**src/rtl/spi_lce_rx_guard_if.sv**
```systemverilog
// spi_lce_rx_guard_if: raw SPI pins in, recovered lce word and link status out.
// master = pin driver / word consumer, slave = the receive guard.
interface spi_lce_rx_guard_if;
    logic        sck_pin;
    logic        ssel_pin;
    logic        data_pin;
    logic [31:0] word_out;
    logic        word_valid;
    logic        frame_err;
    logic [15:0] err_cnt;
    logic        stale;

    modport master (
        output sck_pin, ssel_pin, data_pin,
        input  word_out, word_valid, frame_err, err_cnt, stale
    );

    modport slave (
        input  sck_pin, ssel_pin, data_pin,
        output word_out, word_valid, frame_err, err_cnt, stale
    );
endinterface

```
**src/rtl/spi_lce_rx_guard.sv**
```systemverilog
// spi_lce_rx_guard: oversampling SPI receiver that holds the last good lce word.
// Optional macro SPI_RX_FLOAT_CHECK_EN rejects Inf/NaN frames.
module spi_lce_rx_guard #(
    parameter logic [23:0] TIMEOUT_CYCLES = 24'd1_000_000,
    parameter logic [31:0] RESET_WORD     = 32'h0000_0000,
    parameter int          FRAME_BITS     = 32
) (
    input logic              clk,
    input logic              reset,
    spi_lce_rx_guard_if.slave bus
);

    localparam logic [1:0] ST_IDLE  = 2'd0;
    localparam logic [1:0] ST_SHIFT = 2'd1;
    localparam logic [1:0] ST_CHECK = 2'd2;

    localparam logic [5:0] FRAME_LEN = 6'(FRAME_BITS);

    logic [2:0]  sck_sync;
    logic [2:0]  ssel_sync;
    logic [1:0]  data_sync;
    logic        sck_rise;
    logic        ssel_fall;
    logic        ssel_rise;
    logic        data;

    logic [1:0]  warm;
    logic        armed;

    logic [1:0]  state;
    logic [5:0]  bit_cnt;
    logic [31:0] shreg;
    logic        frame_ok;
    logic        accept;

    logic [31:0] word_q;
    logic        valid_q;
    logic        err_q;
    logic [15:0] err_cnt_q;

    logic [23:0] wd_cnt;
    logic [23:0] wd_cnt_d;
    logic        stale_q;

    assign sck_rise  = sck_sync[1] & ~sck_sync[2];
    assign ssel_fall = ~ssel_sync[1] & ssel_sync[2];
    assign ssel_rise = ssel_sync[1] & ~ssel_sync[2];
    assign data      = data_sync[1];

`ifdef SPI_RX_FLOAT_CHECK_EN
    assign frame_ok = (bit_cnt == FRAME_LEN) && (shreg[30:23] != 8'hFF);
`else
    assign frame_ok = (bit_cnt == FRAME_LEN);
`endif

    assign accept = (state == ST_CHECK) && frame_ok;

    // Resample the asynchronous pins; reset to the idle bus level.
    always_ff @(posedge clk) begin
        if (reset) begin
            sck_sync  <= 3'b111;
            ssel_sync <= 3'b111;
            data_sync <= 2'b11;
        end else begin
            sck_sync  <= {sck_sync[1:0], bus.sck_pin};
            ssel_sync <= {ssel_sync[1:0], bus.ssel_pin};
            data_sync <= {data_sync[0], bus.data_pin};
        end
    end

    // Arm only after a real (non-reset) high SSEL, so a frame cut by reset is skipped.
    always_ff @(posedge clk) begin
        if (reset) begin
            warm  <= 2'b00;
            armed <= 1'b0;
        end else begin
            warm <= {warm[0], 1'b1};
            if (warm[1] && ssel_sync[1]) begin
                armed <= 1'b1;
            end
        end
    end

    // Frame FSM: collect bits while SSEL is low, judge the frame for one cycle.
    always_ff @(posedge clk) begin
        if (reset) begin
            state     <= ST_IDLE;
            bit_cnt   <= 6'd0;
            shreg     <= 32'd0;
            word_q    <= RESET_WORD;
            valid_q   <= 1'b0;
            err_q     <= 1'b0;
            err_cnt_q <= 16'd0;
        end else begin
            valid_q <= 1'b0;
            err_q   <= 1'b0;
            case (state)
                ST_IDLE: begin
                    if (ssel_fall && armed) begin
                        state   <= ST_SHIFT;
                        bit_cnt <= 6'd0;
                        shreg   <= 32'd0;
                    end
                end
                ST_SHIFT: begin
                    if (ssel_rise) begin
                        state <= ST_CHECK;
                    end else if (sck_rise) begin
                        shreg <= {shreg[30:0], data};
                        if (bit_cnt != 6'h3F) begin
                            bit_cnt <= bit_cnt + 6'd1;
                        end
                    end
                end
                ST_CHECK: begin
                    if (frame_ok) begin
                        word_q  <= shreg;
                        valid_q <= 1'b1;
                    end else begin
                        err_q <= 1'b1;
                        if (err_cnt_q != 16'hFFFF) begin
                            err_cnt_q <= err_cnt_q + 16'd1;
                        end
                    end
                    if (!ssel_sync[1]) begin
                        state   <= ST_SHIFT;
                        bit_cnt <= 6'd0;
                        shreg   <= 32'd0;
                    end else begin
                        state <= ST_IDLE;
                    end
                end
                default: begin
                    state <= ST_IDLE;
                end
            endcase
        end
    end

    // Watchdog restarts on the edge that raises word_valid; stale follows its next value.
    always_comb begin
        wd_cnt_d = wd_cnt;
        if (accept) begin
            wd_cnt_d = 24'd0;
        end else if (wd_cnt != TIMEOUT_CYCLES) begin
            wd_cnt_d = wd_cnt + 24'd1;
        end
    end

    // Stale flag register.
    always_ff @(posedge clk) begin
        if (reset) begin
            wd_cnt  <= TIMEOUT_CYCLES;
            stale_q <= 1'b1;
        end else begin
            wd_cnt  <= wd_cnt_d;
            stale_q <= (wd_cnt_d == TIMEOUT_CYCLES);
        end
    end

    assign bus.word_out   = word_q;
    assign bus.word_valid = valid_q;
    assign bus.frame_err  = err_q;
    assign bus.err_cnt    = err_cnt_q;
    assign bus.stale      = stale_q;

endmodule

```
**src/flat_wrapper.sv**
```systemverilog
// flat-port wrapper written by rule: the top's interface ports become plain ports
module spi_lce_rx_guard_flat 
#(
    parameter logic [23:0] TIMEOUT_CYCLES = 24'd1_000_000,
    parameter logic [31:0] RESET_WORD     = 32'h0000_0000,
    parameter int          FRAME_BITS     = 32
)
  (clk, reset, bus_sck_pin, bus_ssel_pin, bus_data_pin, bus_word_out, bus_word_valid, bus_frame_err, bus_err_cnt, bus_stale);
  spi_lce_rx_guard_if bus_i ();
  input logic clk;
  input logic reset;
  input wire logic [$bits(bus_i.sck_pin)-1:0] bus_sck_pin;
  input wire logic [$bits(bus_i.ssel_pin)-1:0] bus_ssel_pin;
  input wire logic [$bits(bus_i.data_pin)-1:0] bus_data_pin;
  output wire logic [$bits(bus_i.word_out)-1:0] bus_word_out;
  output wire logic [$bits(bus_i.word_valid)-1:0] bus_word_valid;
  output wire logic [$bits(bus_i.frame_err)-1:0] bus_frame_err;
  output wire logic [$bits(bus_i.err_cnt)-1:0] bus_err_cnt;
  output wire logic [$bits(bus_i.stale)-1:0] bus_stale;
  assign bus_i.sck_pin = bus_sck_pin;
  assign bus_i.ssel_pin = bus_ssel_pin;
  assign bus_i.data_pin = bus_data_pin;
  assign bus_word_out = bus_i.word_out;
  assign bus_word_valid = bus_i.word_valid;
  assign bus_frame_err = bus_i.frame_err;
  assign bus_err_cnt = bus_i.err_cnt;
  assign bus_stale = bus_i.stale;
  spi_lce_rx_guard #(.TIMEOUT_CYCLES(TIMEOUT_CYCLES), .RESET_WORD(RESET_WORD), .FRAME_BITS(FRAME_BITS)) u_core (.clk(clk), .reset(reset), .bus(bus_i));
endmodule
```
**config.mk**
```make
export PLATFORM = ihp-sg13g2
export DESIGN_NAME = spi_lce_rx_guard_flat
export DESIGN_NICKNAME = d
export VERILOG_FILES = /design/src/rtl/spi_lce_rx_guard_if.sv /design/src/rtl/spi_lce_rx_guard.sv /design/src/flat_wrapper.sv
export SDC_FILE = /design/constraint.sdc
export NUM_CORES = 1
export LEC_CHECK = 0
export BUFFER_PORTS_ARGS = -buffer_cell sg13g2_buf_2
export CORE_UTILIZATION = 40
export CTS_BUF_LIST = sg13g2_buf_4 sg13g2_buf_8 sg13g2_buf_16
export CTS_CLUSTER_SIZE = 8
export DETAILED_ROUTE_END_ITERATION = 8
export GPL_ROUTABILITY_DRIVEN = 0
export MAX_ROUTING_LAYER = Metal4
export PLACE_DENSITY = 0.65
export SLEW_MARGIN = 10
export SYNTH_ARGS = -nofsm -noshare
export SYNTH_HDL_FRONTEND = slang
export SYNTH_SLANG_ARGS = --single-unit
```
**constraint.sdc**
```tcl
create_clock -name clk -period 1.26 [get_ports clk]
set_input_delay 0.189 -clock clk [delete_from_list [all_inputs] [get_ports clk]]
set_output_delay 0.189 -clock clk [all_outputs]
set_load 0.01 [all_outputs]
```
# Word-level counts from Yosys, hierarchy flattened
# Index checks and enable logic that the tools add are counted.
dict set report classes {
  add_sub_neg 3
  eq_ne 13
  n_mux 20
  bitwise 8
  reduce_logical 11
}
# cell n
set ops {}
lappend ops {{2-to-1 mux 32 bit} 4}
lappend ops {{one-hot mux 32 bit (3 select lines)} 1}
lappend ops {{2-to-1 mux 24 bit} 2}
lappend ops {{2-to-1 mux 6 bit} 5}
lappend ops {{adder 24 x 1 -> 24 bit, second input constant} 1}
lappend ops {{equality test 24 x 20 -> 1 bit, second input constant} 1}
lappend ops {{!= test 24 x 20 -> 1 bit, second input constant} 1}
lappend ops {{one-hot mux 6 bit (3 select lines)} 1}
lappend ops {{adder 16 x 1 -> 16 bit, second input constant} 1}
lappend ops {{!= test 16 bit, second input constant} 1}
lappend ops {{!= test 2 x 1 -> 1 bit, second input constant} 4}
lappend ops {{adder 6 x 1 -> 6 bit, second input constant} 1}
lappend ops {{equality test 6 bit, second input constant} 1}
lappend ops {{!= test 6 bit, second input constant} 1}
lappend ops {{one-hot mux 2 bit (3 select lines)} 1}
lappend ops {{AND reduction 6 bit} 1}
lappend ops {{NOT 1 bit} 5}
lappend ops {{AND reduction 5 bit} 1}
lappend ops {{2-to-1 mux 1 bit} 4}
lappend ops {{2-to-1 mux 2 bit} 2}
lappend ops {{!= test 2 bit, second input constant} 2}
lappend ops {{AND reduction 2 bit} 2}
lappend ops {{AND 1 bit} 3}
lappend ops {{logical AND 1 bit} 3}
lappend ops {{6 further kinds} 6}
dict set report word_totals {
  ff_bits 126
  in_bits 5
  output_inout_bits 51
  wordCells 70
}

# Depth between registers and ports, before layout
# Gate-level depths: netlist (run 1).
dict set report logic_depth {
  word_depth 5
  depth_mapped 8
  mapped_depth_nobuf 6
}

# Worst setup path before layout (run 1)
# No wires, ideal clock.
dict set report synth_timing {
  path_type {register -> register}
  startpoint {register u_core.wd_cnt[0]}
  endpoint {register u_core.stale_q (netlist: u_core.bus.stale)}
  t_arrival_ns 1.151
  path_slack_ns -0.019
  stages_incl_launch_ff 9
  n_path_buf 2
  path_cell_list {dfrbpq_1 -> buf_8 -> nand3_1 -> buf_4 -> nor4_1 -> mux2_1 -> a221oi_1 -> nand4_1 -> o21ai_1}
}
dict set report synth_via {
  elab_chain_len 4
  word_cells_on_any_way 5
  cone_classes {1 x add/sub; 2 x eq/ne; 2 x mux}
}
# element line
set synth_lines {}
lappend synth_lines {{from (decl)} spi_lce_rx_guard.sv:41} ;# logic [23:0] wd_cnt;
lappend synth_lines {{from (signal assigned)} spi_lce_rx_guard.sv:156} ;# wd_cnt <= wd_cnt_d;
lappend synth_lines {{adder 24 x 1 -> 24 bit / != test 24 x 20 -> 1 bit (equally long branches)} {spi_lce_rx_guard.sv:146, spi_lce_rx_guard.sv:145}}
lappend synth_lines {{2-to-1 mux 24 bit (*)} spi_lce_rx_guard.sv:145} ;# end else if (wd_cnt != TIMEOUT_CYCLES) begin
lappend synth_lines {{2-to-1 mux 24 bit (*)} spi_lce_rx_guard.sv:143} ;# if (accept) begin
lappend synth_lines {{equality test 24 x 20 -> 1 bit (*)} spi_lce_rx_guard.sv:157} ;# stale_q <= (wd_cnt_d == TIMEOUT_CYCLES);
lappend synth_lines {{to (signal assigned)} spi_lce_rx_guard.sv:157}
lappend synth_lines {{to (decl)} spi_lce_rx_guard.sv:43} ;# logic stale_q;
# Every way passes the cells marked *; elsewhere a longest branch is shown, timed or not.
# A chain may end at the register's enable or synchronous reset.

# Final worst setup path (run 1)
dict set report layout_timing {
  startpoint {register u_core.state[1]}
  endpoint {register u_core.stale_q (netlist: u_core.bus.stale)}
}
dict set report layout_via {
  elab_chain_len 4
}
# element line
set layout_lines {}
lappend layout_lines {{from (decl)} spi_lce_rx_guard.sv:30} ;# logic [1:0] state;
lappend layout_lines {{from (signal assigned)} spi_lce_rx_guard.sv:87} ;# state <= ST_IDLE;
lappend layout_lines {{from (signal assigned)} spi_lce_rx_guard.sv:100} ;# state <= ST_SHIFT;
lappend layout_lines {{from (signal assigned)} spi_lce_rx_guard.sv:107} ;# state <= ST_CHECK;
lappend layout_lines {{equality test 2 bit} spi_lce_rx_guard.sv:56} ;# assign accept = (state == ST_CHECK) && frame_ok;
lappend layout_lines {{logical AND 1 bit} spi_lce_rx_guard.sv:56}
lappend layout_lines {{2-to-1 mux 24 bit} spi_lce_rx_guard.sv:143}
lappend layout_lines {{equality test 24 x 20 -> 1 bit} spi_lce_rx_guard.sv:157}
# Every way passes these cells.

==> qor.yml, run 1 <==
power:
  vdd.ir_drop.worst_mv: 7.691
  intPower_mw: 9.204
  power_frac_comb_pct: 1.4
  switching_power_mw: 1.598
  p_per_area_nw_per_um2: 755.6
  power_frac_clock_pct: 48.5
  switching_share_pct: 14.79
  p_seq_share_pct: 50.2
  p_leak_nw: 802.8
sta:
  setup_tns_ns: -0.01345
  slew_headroom_pct: 91.03
  hold_violations: 0
  rsz0062_at_grt: "yes"
  drv_slew: 0
  drv_fanout: 1
  clock_skew_ns: 0.004028
  setup_viol: 1
  setup_slack_ns: -0.01345
  worst_pin_slew_ns: 0.2249
  min_period_ns: 1.273
  period_share_pct: 101.1
  fmax_ghz: 0.7853
clock_tree:
  cts_buffers: 49
  root_buffer: "buf_8"
  cts_max_level: 5
  tritoncts: "built"
  cts_buffer_depth: 3
  clkSinkCount: 126
  insertion_delay_ns: 0.37
  clk_pin_slew_worst_paths_ns: 0.02
critical_path:
  crit_arrival_ns: 1.51
  critPathMaxStageDelay_ns: 0.17
  crit_chain: "nor2b_2, buf_1, nand4_1, buf_4, buf_4, nand3b_1, a221oi_1, nand4_1, o21ai_1"
  worstPathMaxFanout: 8
  start_kind: "flip-flop"
  criticalPathCategory: "flip-flop to flip-flop"
  crit_required_ns: 1.49
  slowest_stage: "dfrbpq_1"
  cp_num_buf_inv: 3
  crit_family: "simple AND/OR/NAND/NOR gates"
  end_kind: "flip-flop"
route:
  vias: 4772
  wl_per_cell_um: 20.55
  wl_metal2_um: 10610
  firstDrtPassIters: 4
  drc: 0
  dr_wl_metal3_um: 7996
  via_per_inst: 5.159
  antenna_left: 0
  wl_metal4_um: 405
  wirelength_um: 19010
  drt_iter0_markers: 217
finish:
  area_growth_pct: 34.49
  final_cell_area_sq_um: 14300
  drive_above_1_share_pct: 17.08
  nets: 930
  antenna_cells: 0
  final_core_util_pct: 55.34
  stdcell_count: 925
  fillers: 1443
global_route:
  grt_overflow: 0
  grtUsageTotal_pct: 9.157
  grt_pass1_vias: 5087
  grt_start_max_net_pins: 17
  grt_pass1_wl_um: 30720
  antenna_found_initial: 0
floorplanning:
  core_sq_um: 25830
  die_w_um: 198.0
  tap_cells: 0
  start_util_pct: 41.15
  row_count: 42
  dieArea_sq_um: 39210
  fp.dieH_um: 198.0
  ioPinCount: 56
yosys:
  synth_top_flop_cell: "dfrbpq_1"
  syn-cell-area_sq_um: 10630
  syn_avg_cell_area_sq_um: 17.43
  synth_top_area_share_pct: 58.07
  synthCells: 610
  ys_warn_count: 1
  ys_types: 36
  synthMostInstantiatedCell: "dfrbpq_1"
  ys_seq_elements: 126
  synth.cells.most_frequent: "dfrbpq_1 (126), nand2_1 (116), nor2_1 (47), a21oi_1 (43), inv_1 (43)"
  yosysSeqAreaShare_pct: 58.07
  yosys-top-cells-area: "dfrbpq_1 (58%), nand2_1 (7.9%), a21oi_1 (3.7%)"
  yosys.area.top_type: "dfrbpq_1"
placement:
  hpwl_um: 13940
  placedInstanceArea_sq_um: 12500
  dp_cells: 850
  preCtsSetupSlack_ns: -0.002298
  portBuffers: 55
outcome:
  status: "finished with violations"
  violations: "fanout limit, setup timing"
min_path:
  hp-class: "primary input to flip-flop"
job:
  cap_violations: 0
==> cell type report <==
cell class | instances | area [sq um] | area share, %
Inverter | 44 | 241.3 | 1.688
Timing Repair Buffer | 179 | 1615 | 11.29
Sequential cell | 126 | 6187 | 43.27
Multi-Input combinational cell | 399 | 3825 | 26.75
Clock buffer | 49 | 1504 | 10.52
Clock inverter | 2 | 10.89 | 0.07614
Tie cell | 126 | 914.5 | 6.396
==> path summary, 6_finish.rpt <==
path / start / to / slack, ns / cells past startpoint
max: u_core.state[1]$_SDFFE_PP0P_ / u_core.bus.stale$_SDFF_PP1_ / -0.01 / 9
min: reset / u_core.bus.word_out[15]$_SDFFE_PP0P_ / 0.02 / 2
max reg2reg: u_core.state[1]$_SDFFE_PP0P_ / u_core.bus.stale$_SDFF_PP1_ / -0.01 / 9
min reg2reg: u_core.warm[0]$_DFF_P_ / u_core.warm[1]$_SDFF_PP0_ / 0.26 / 1
==> routing by layer <==
metal   GRT usage [%]  up-vias  share of wire, %
Metal1              -     2631                 -
Metal2          16.98     2065                56
Metal3          10.20       76                42
Metal4              0        0               2.1
Metal5              -        -                 0
==> placed cells by master, fill, tap and decap left out, types with 3 or more instances in the layout <==
cell	count
tiehi	126
dfrbpq_1	118
nand2_1	115
buf_1	92
buf_2	69
nor2_1	46
inv_1	45
a21oi_1	43
buf_8	39
a22oi_1	32
xor2_1	22
nand3_1	21
o21ai_1	16
buf_16	16
nand4_1	13
xnor2_1	13
and4_1	9
or2_1	9
buf_4	9
nor3_1	8
dfrbpq_2	8
and2_1	7
and3_1	6
nor2b_1	4
nand2b_1	4
a221oi_1	4
nor4_2	3
or3_1	3
nand3b_1	3
dlygate4sd3_1	3
==> state kept, by name, summed over array words and instances, names as in the netlist <==
register	flops
u_core.bus.word_out	32
u_core.shreg	32
u_core.wd_cnt	24
u_core.bus.err_cnt	16
u_core.bit_cnt	6
u_core.sck_sync	3
u_core.ssel_sync	3
u_core.data_sync	2
u_core.state	2
u_core.warm	2
u_core.armed	1
u_core.bus.frame_err	1
u_core.bus.stale	1
u_core.bus.word_valid	1
==> power by group through the flow <==
stage               logic (mW)  registers [mW]  clock network [mW]
detailed placement       0.132            5.46                   0
CTS                      0.138            5.42                5.29
floorplan               0.0986            5.45                   0
global placement         0.128            5.46                   0
finish                   0.146            5.42                5.24
global route             0.168            5.42                5.52
==> metrics by stage <==
stage	hold WS (ns)	total power [mW]
floorplan	0.2464	5.551
global placement	0.2517	5.585
detailed placement	0.2532	5.589
CTS	0.01180	10.85
global route	0.01284	11.11
finish	0.01554	10.80
==> what timing repair did <==
action,in CTS,in global routing
hold endpoints to repair,3,0
pin swaps,2,18
setup buffers,0,21
hold buffers,3,0
resized for setup,3,22
endpoints found under the setup margin,9,85
==> kinds of logic after synthesis <==
| logic type | share of synthesized area [%] |
|---|---|
| AOI/OAI and AO/OA | 9.104 |
| and+or+nand+nor | 21.34 |
| buffers and inverters | 6.299 |
| DFF | 58.07 |
| xor gates and xnor gates | 4.780 |
| other | 0.06828 |
| muxes | 0.3414 |
(Power assumes the default switching activity.)
==> run 2: changes to the inputs <==
==> constraint.sdc (replaced) <==
create_clock -name clk -period 1.26 [get_ports clk]
set_input_delay 0.189 -clock clk [delete_from_list [all_inputs] [get_ports clk]]
set_output_delay 0.189 -clock clk [all_outputs]
set_load 0.1 [all_outputs]
==> run 2 against run 1 <==
Global-route usage is 0.26 points lower. Combinational power is 3% higher. First-iteration DRC count is 7.8% lower. Sequential power hardly changed. Cell area is 0.71% lower. Clock skew is 0.0031 ns higher. Worst hold slack better by 0.026 ns. The flow finishes with violations (fanout limit). Wire length is 3.7% lower.
==> qor.yml, run 2 (synthesized netlist as in run 1, its figures left out) <==
floorplanning:
  core_sq_um: 25830  # unchanged
  row_count: 42  # unchanged
  ioPinCount: 56  # unchanged
  start_util_pct: 41.15  # unchanged
  fp.dieH_um: 198.0  # unchanged
  die_w_um: 198.0  # unchanged
  dieArea_sq_um: 39210  # unchanged
  tap_cells: 0  # unchanged
clock_tree:
  cts_buffer_depth: 3  # unchanged
  clkSinkCount: 126  # unchanged
  cts_buffers: 49  # unchanged
  clk_pin_slew_worst_paths_ns: 0.02  # about the same
  tritoncts: "built"
  insertion_delay_ns: 0.37  # about the same
  root_buffer: "buf_8"
  cts_max_level: 5  # unchanged
finish:
  drive_above_1_share_pct: 18.60  # +1.5 points
  stdcell_count: 903  # -2.4%
  nets: 908  # -2.4%
  fillers: 1443  # unchanged
  final_common_cell: "tiehi"
  antenna_cells: 0  # unchanged
  final_cell_area_sq_um: 14200  # -0.71%
  layout_common_cells: "tiehi (126), nand2_1 (115), dfrbpq_1 (112), buf_1 (71), buf_2 (69)"
  area_growth_pct: 33.54
critical_path:
  crit_family: "simple AND/OR/NAND/NOR gates"
  path_common_cell: "nand4_1"
  end_kind: "flip-flop"
  crit_arrival_ns: 1.48  # -0.03 ns
  slowest_stage: "dfrbpq_1"
  critPathMaxStageDelay_ns: 0.24  # +0.07 ns
  start_kind: "flip-flop"
  critPathLaunch: "u_core.wd_cnt[10]$_SDFF_PP0_"
  criticalPathCategory: "flip-flop to flip-flop"
  worstReg2RegStart: "u_core.wd_cnt[10]$_SDFF_PP0_"
  cp_num_buf_inv: 0  # -3
  crit_chain: "nand4_1, nor4_2, nand3b_1, a221oi_1, nand4_1, o21ai_1"
  worstPathMaxFanout: 5  # -3
  crit_required_ns: 1.49  # about the same
sta:
  clock_skew_ns: 0.007137  # +0.003109 ns
  worst_pin_slew_ns: 0.2310  # +0.006144 ns
  period_share_pct: 98.80  # -2.3 points
  hold_violations: 0  # unchanged
  min_period_ns: 1.245  # -0.02857 ns
  drv_slew: 0  # unchanged
  setup_tns_ns: 0  # +0.01345 ns
  slew_headroom_pct: 90.79  # -0.25 points
  drv_fanout: 1  # unchanged
  fmax_ghz: 0.8033  # +2.3%
  rsz0062_at_grt: "yes"
  setup_viol: 0  # -1
  whs_ns: 0.04196  # +0.02643 ns
power:
  vdd.ir_drop.worst_mv: 24.53  # +220%
  p_per_area_nw_per_um2: 760.4  # +0.64%
  p_leak_nw: 813.6  # +1.3%
  total_power_mw: 10.79  # about the same
global_route:
  antenna_found_initial: 0  # unchanged
  grt_pass1_vias: 4828  # -5.1%
  grtUsageTotal_pct: 8.899  # -0.26 points
  grt_pass1_wl_um: 29980  # -2.4%
  grt_overflow: 0  # unchanged
  grt_start_max_net_pins: 17  # unchanged
route:
  firstDrtPassIters: 4  # unchanged
  via_per_inst: 5.103  # -1.1%
  antenna_left: 0  # unchanged
  drc: 0  # unchanged
  wirelength_um: 18310  # -3.7%
  wl_metal4_um: 335  # -17%
  wl_metal2_um: 10420  # -1.8%
  drt_iter0_markers: 200  # -7.8%
  dr_wl_metal3_um: 7553  # -5.5%
  wl_per_cell_um: 20.27  # -1.4%
  routed.top_layer: "Metal4"
  vias: 4608  # -3.4%
outcome:
  violations: "fanout limit"
  status: "finished with violations"
placement:
  dp_cells: 836  # -1.6%
  hpwl_um: 13840  # -0.73%
  portBuffers: 55  # unchanged
  placedInstanceArea_sq_um: 12460  # -0.29%
job:
  cap_violations: 0  # unchanged
min_path:
  hold_start: "reset"
  hp-class: "primary input to flip-flop"
-- run 2: changes by cell type in the layout (fill, tap and decap cells not counted), sizes merged --
cell,previous run,this run
buf,225,203
-- run 2: repair_timing --
action,4_1_cts,5_1_grt
hold buffers,3,0
setup buffers,2,11
setup endpoints to repair,3,79
gates resized for setup,2,19
endpoints found under the hold margin,3,0
gates cloned,0,0
pin swaps,0,18
-- run 2: metrics by stage --
| stage | setup WS [ns] | utilization (%) |
|---|---|---|
| 5_1_grt | -0.05787 | 54.95 |
| 2_1_floorplan | -0.1481 | - |
| 3_3_place_gp | 0.04786 | 48.24 |
| 3_5_place_dp | -0.0002747 | 48.24 |
| 6_report | 0.01512 | 54.95 |
| 4_1_cts | 0.006545 | 54.40 |
-- run 2: path summary, 6_finish.rpt --
check / endpoint / slack (ns) / cells past startpoint
min: u_core.bus.word_out[15]$_SDFFE_PP0P_ / 0.04 / 2
min reg2reg: u_core.warm[1]$_SDFF_PP0_ / 0.25 / 1
max reg2reg: u_core.bus.stale$_SDFF_PP1_ / 0.02 / 6
max: u_core.bus.stale$_SDFF_PP1_ / 0.02 / 6
-- run 2: layout make-up --
class	instances	area, sq um	area share [%]
multi-input cells	399	3852	27.13
clock inverters	2	10.89	0.07669
tie cells	126	914.5	6.442
inverters	44	241.3	1.700
flip-flops and latches	126	6198	43.66
clock buffers	49	1504	10.60
repair buffers	157	1475	10.39
-- run 2: per-layer routing --
layer | vias up | global-route usage [%]
Metal1 | 2601 | -
Metal2 | 1955 | 16.72
Metal3 | 52 | 9.653
Metal4 | 0 | 0.1128
Metal5 | - | -
-- run 2: where the power goes --
| group | internal (mW) | switching (mW) |
|---|---|---|
| logic | 0.0453 | 0.106 |
| clock network | 3.76 | 1.46 |
| registers | 5.41 | 0.0137 |
-- run 2: worst register-to-register path, stage by stage, from the launching register on --
cell and delay (ns):
dfrbpq_1 0.24, nand4_1 0.19, nor4_2 0.15, nand3b_1 0.15, a221oi_1 0.17, nand4_1 0.12, o21ai_1 0.11
==> run 3: changes to the inputs <==
--- a/config.mk
+++ b/config.mk
@@ -5,14 +5,15 @@
 export SDC_FILE = /design/constraint.sdc
 export NUM_CORES = 1
 export LEC_CHECK = 0
-export BUFFER_PORTS_ARGS = -buffer_cell sg13g2_buf_2
 export CORE_UTILIZATION = 40
 export CTS_BUF_LIST = sg13g2_buf_4 sg13g2_buf_8 sg13g2_buf_16
 export CTS_CLUSTER_SIZE = 8
 export DETAILED_ROUTE_END_ITERATION = 8
+export DONT_BUFFER_PORTS = 1
 export GPL_ROUTABILITY_DRIVEN = 0
 export MAX_ROUTING_LAYER = Metal4
-export PLACE_DENSITY = 0.65
+export PLACE_DENSITY = 0.63
+export RECOVER_POWER = 100
 export SLEW_MARGIN = 10
 export SYNTH_ARGS = -nofsm -noshare
 export SYNTH_HDL_FRONTEND = slang
==> run 3 against run 2 <==
The flow finishes with violations (fanout limit, setup timing). Clock skew shrank 0.0012 ns. Global-route usage grew 0.17 points. Critical path depth is the same. Flip-flop and latch count is the same. Clock-buffer cell count is the same. Via count grew 4.4%. Largest cell class unchanged. Sequential share of layout area is essentially flat.
==> qor.yml, run 3 (synthesized netlist as in run 1, its figures left out) <==
outcome:
  status: "finished with violations"
  violations: "fanout limit, setup timing"
clock_tree:
  cts_max_level: 5  # unchanged
  cts_buffer_depth: 3  # unchanged
  root_buffer: "buf_8"
  insertion_delay_ns: 0.37  # about the same
  tritoncts: "built"
  clk_pin_slew_worst_paths_ns: 0.02  # about the same
  cts_buffers: 49  # unchanged
  clkSinkCount: 126  # unchanged
finish:
  final_cell_area_sq_um: 14220  # +0.20%
  layout_common_cells: "tiehi (126), buf_1 (120), nand2_1 (112), dfrbpq_1 (108), inv_1 (47)"
  antenna_cells: 0  # unchanged
  drive_above_1_share_pct: 12.92  # -5.7 points
  nets: 917  # +0.99%
  area_growth_pct: 33.81
  final_common_cell: "tiehi"
placement:
  preCtsSetupSlack_ns: -0.08254  # -0.08226 ns
  placedInstanceArea_sq_um: 12150  # -2.5%
  hpwl_um: 13420  # -3.1%
  portBuffers: 0  # -100%
global_route:
  antenna_found_initial: 0  # unchanged
  grt_pass1_vias: 4910  # +1.7%
  grtUsageTotal_pct: 9.067  # +0.17 points
  grt_overflow: 0  # unchanged
  grt_start_max_net_pins: 66  # +49
  grt_pass1_wl_um: 30250  # +0.89%
sta:
  slew_headroom_pct: 79.78  # -11 points
  worst_pin_slew_ns: 0.5070  # +0.2760 ns
  setup_tns_ns: -0.02190  # -0.02190 ns
  hold_violations: 0  # unchanged
  drv_fanout: 2  # +1
  min_period_ns: 1.282  # +0.03702 ns
  setup_viol: 1  # +1
  drv_slew: 0  # unchanged
  rsz0062_at_grt: "yes"
  clock_skew_ns: 0.005964  # -0.001173 ns
  period_share_pct: 101.7  # +2.9 points
  fmax_ghz: 0.7801  # -2.9%
  setup_slack_ns: -0.02190  # -0.03702 ns
critical_path:
  crit_family: "simple AND/OR/NAND/NOR gates"
  crit_chain: "nand4_1, or3_2, or3_1, a221oi_1, nand4_1, o21ai_1"
  crit_arrival_ns: 1.51  # +0.03 ns
  critPathMaxStageDelay_ns: 0.21  # -0.03 ns
  end_kind: "flip-flop"
  worstPathMaxFanout: 4  # -1
  worstRegToRegCells: 6  # unchanged
  worstReg2RegStart: "u_core.wd_cnt[13]$_SDFF_PP0_"
  criticalPathCategory: "flip-flop to flip-flop"
  rrSetupSlack_ns: -0.02  # -0.04 ns
  rr_endpoint: "u_core.bus.stale$_SDFF_PP1_"
  crit_required_ns: 1.49  # about the same
  cp_num_buf_inv: 0  # unchanged
  path_common_cell: "nand4_1"
  slowest_stage: "or3_2"
  start_kind: "flip-flop"
power:
  switching_power_mw: 1.599  # +0.92%
  p_seq_share_pct: 50.1  # about the same
  power_frac_comb_pct: 1.5  # about the same
  switching_share_pct: 14.78  # +0.099 points
  intPower_mw: 9.222  # +0.13%
  power_frac_clock_pct: 48.4  # about the same
  p_per_area_nw_per_um2: 760.8  # about the same
  vdd.ir_drop.worst_mv: 10.97  # -55%
  p_leak_nw: 802.7  # -1.3%
floorplanning:
  dieArea_sq_um: 39210  # unchanged
  start_util_pct: 41.15  # unchanged
  tap_cells: 0  # unchanged
  ioPinCount: 56  # unchanged
  core_sq_um: 25830  # unchanged
  row_count: 42  # unchanged
  die_w_um: 198.0  # unchanged
  fp.dieH_um: 198.0  # unchanged
route:
  firstDrtPassIters: 4  # unchanged
  drt_iter0_markers: 188  # -6.0%
  dr_wl_metal3_um: 8169  # +8.2%
  wirelength_um: 19300  # +5.4%
  wl_per_cell_um: 21.14  # +4.3%
  antenna_left: 0  # unchanged
  drc: 0  # unchanged
  wl_metal4_um: 346  # +3.3%
  via_per_inst: 5.272  # +3.3%
  vias: 4813  # +4.4%
  wl_metal2_um: 10790  # +3.6%
min_path:
  hp-class: "primary input to flip-flop"
  hold_path_depth: 3  # +1
  hold_start: "reset"
  hold_end: "u_core.shreg[17]$_SDFFE_PP0P_"
job:
  cap_violations: 0  # unchanged
==> run 3: changes by cell type in the layout (fill, tap and decap cells not counted), moves of 2 or more <==
cell and change:
nand2_1 -3, buf_8 -7, dfrbpq_2 +4, dfrbpq_1 -4, inv_1 +2, buf_2 -48, buf_1 +49, nand2_2 +3
dlygate4sd3_1 +13
==> run 3: per-stage QoR <==
step | utilization [%] | hold slack [ns] | instances | power, mW
global route | 55.06 | 0.06925 | 913 | 11.13
detailed placement | 47.02 | 0.2552 | 818 | 5.560
CTS | 54.33 | -0.1195 | 897 | 10.85
global placement | 47.02 | 0.2570 | 818 | 5.556
finish | 55.06 | 0.05258 | 913 | 10.82
floorplan | - | 0.2464 | 735 | 5.553
==> run 3: worst max path at each step <==
stage,end,slack [ns],cells after the start,from
finish,u_core.bus.stale$_SDFF_PP1_,-0.02,6,u_core.wd_cnt[13]$_SDFF_PP0_
global route,u_core.wd_cnt[14]$_SDFF_PP1_,-0.09,10,u_core.bit_cnt[5]$_SDFFE_PP0P_
CTS,u_core.bus.stale$_SDFF_PP1_,-0.02,7,u_core.wd_cnt[3]$_SDFF_PP0_
detailed placement,u_core.bus.stale$_SDFF_PP1_,-0.08,6,u_core.wd_cnt[2]$_SDFF_PP0_
global placement,u_core.bus.stale$_SDFF_PP1_,0.03,6,u_core.wd_cnt[2]$_SDFF_PP0_
floorplan,u_core.bus.err_cnt[12]$_SDFFE_PP0P_,-0.15,7,u_core.bus.err_cnt[0]$_SDFFE_PP0P_
==> run 3: what timing repair did <==
| item | in CTS | in global routing |
|---|---|---|
| endpoints found under the setup margin | 7 | 73 |
| hold buffers | 15 | 2 |
| pin swaps | 12 | 31 |
| gates resized for setup | 6 | 26 |
| endpoints found under the hold margin | 64 | 52 |
| setup buffers | 12 | 14 |
==> run 3: power by group through the flow <==
stage / Sequential [mW] / Combinational, mW / Clock [mW]
CTS: 5.42 / 0.124 / 5.30
floorplan: 5.45 / 0.0987 / 0
global placement: 5.46 / 0.0978 / 0
detailed placement: 5.46 / 0.101 / 0
global route: 5.42 / 0.180 / 5.53
finish: 5.42 / 0.159 / 5.24
==> run 3: worst register-to-register path, stage delays in order, from the launching register on <==
cell and delay, ns:
dfrbpq_2 0.20, nand4_1 0.15, or3_2 0.21, or3_1 0.17, a221oi_1 0.16, nand4_1 0.14
o21ai_1 0.12
==> run 3: final cells by class <==
type / instances / area [sq um]
clock buffers: 49 / 1504
inverters: 44 / 239.5
repair buffers: 166 / 1502
flip-flops and latches: 126 / 6205
clock inverters: 3 / 16.33
tie cells: 126 / 914.5
fillers: 1454 / 11610
multi-input cells: 399 / 3843
==> run 3: per-layer routing <==
metal,share of wire (%),vias to the layer above,GRT usage [%]
Metal5,0,-,-
Metal4,1.8,0,0.01128
Metal3,42,77,10.34
Metal2,56,2115,16.49
Metal1,-,2621,-
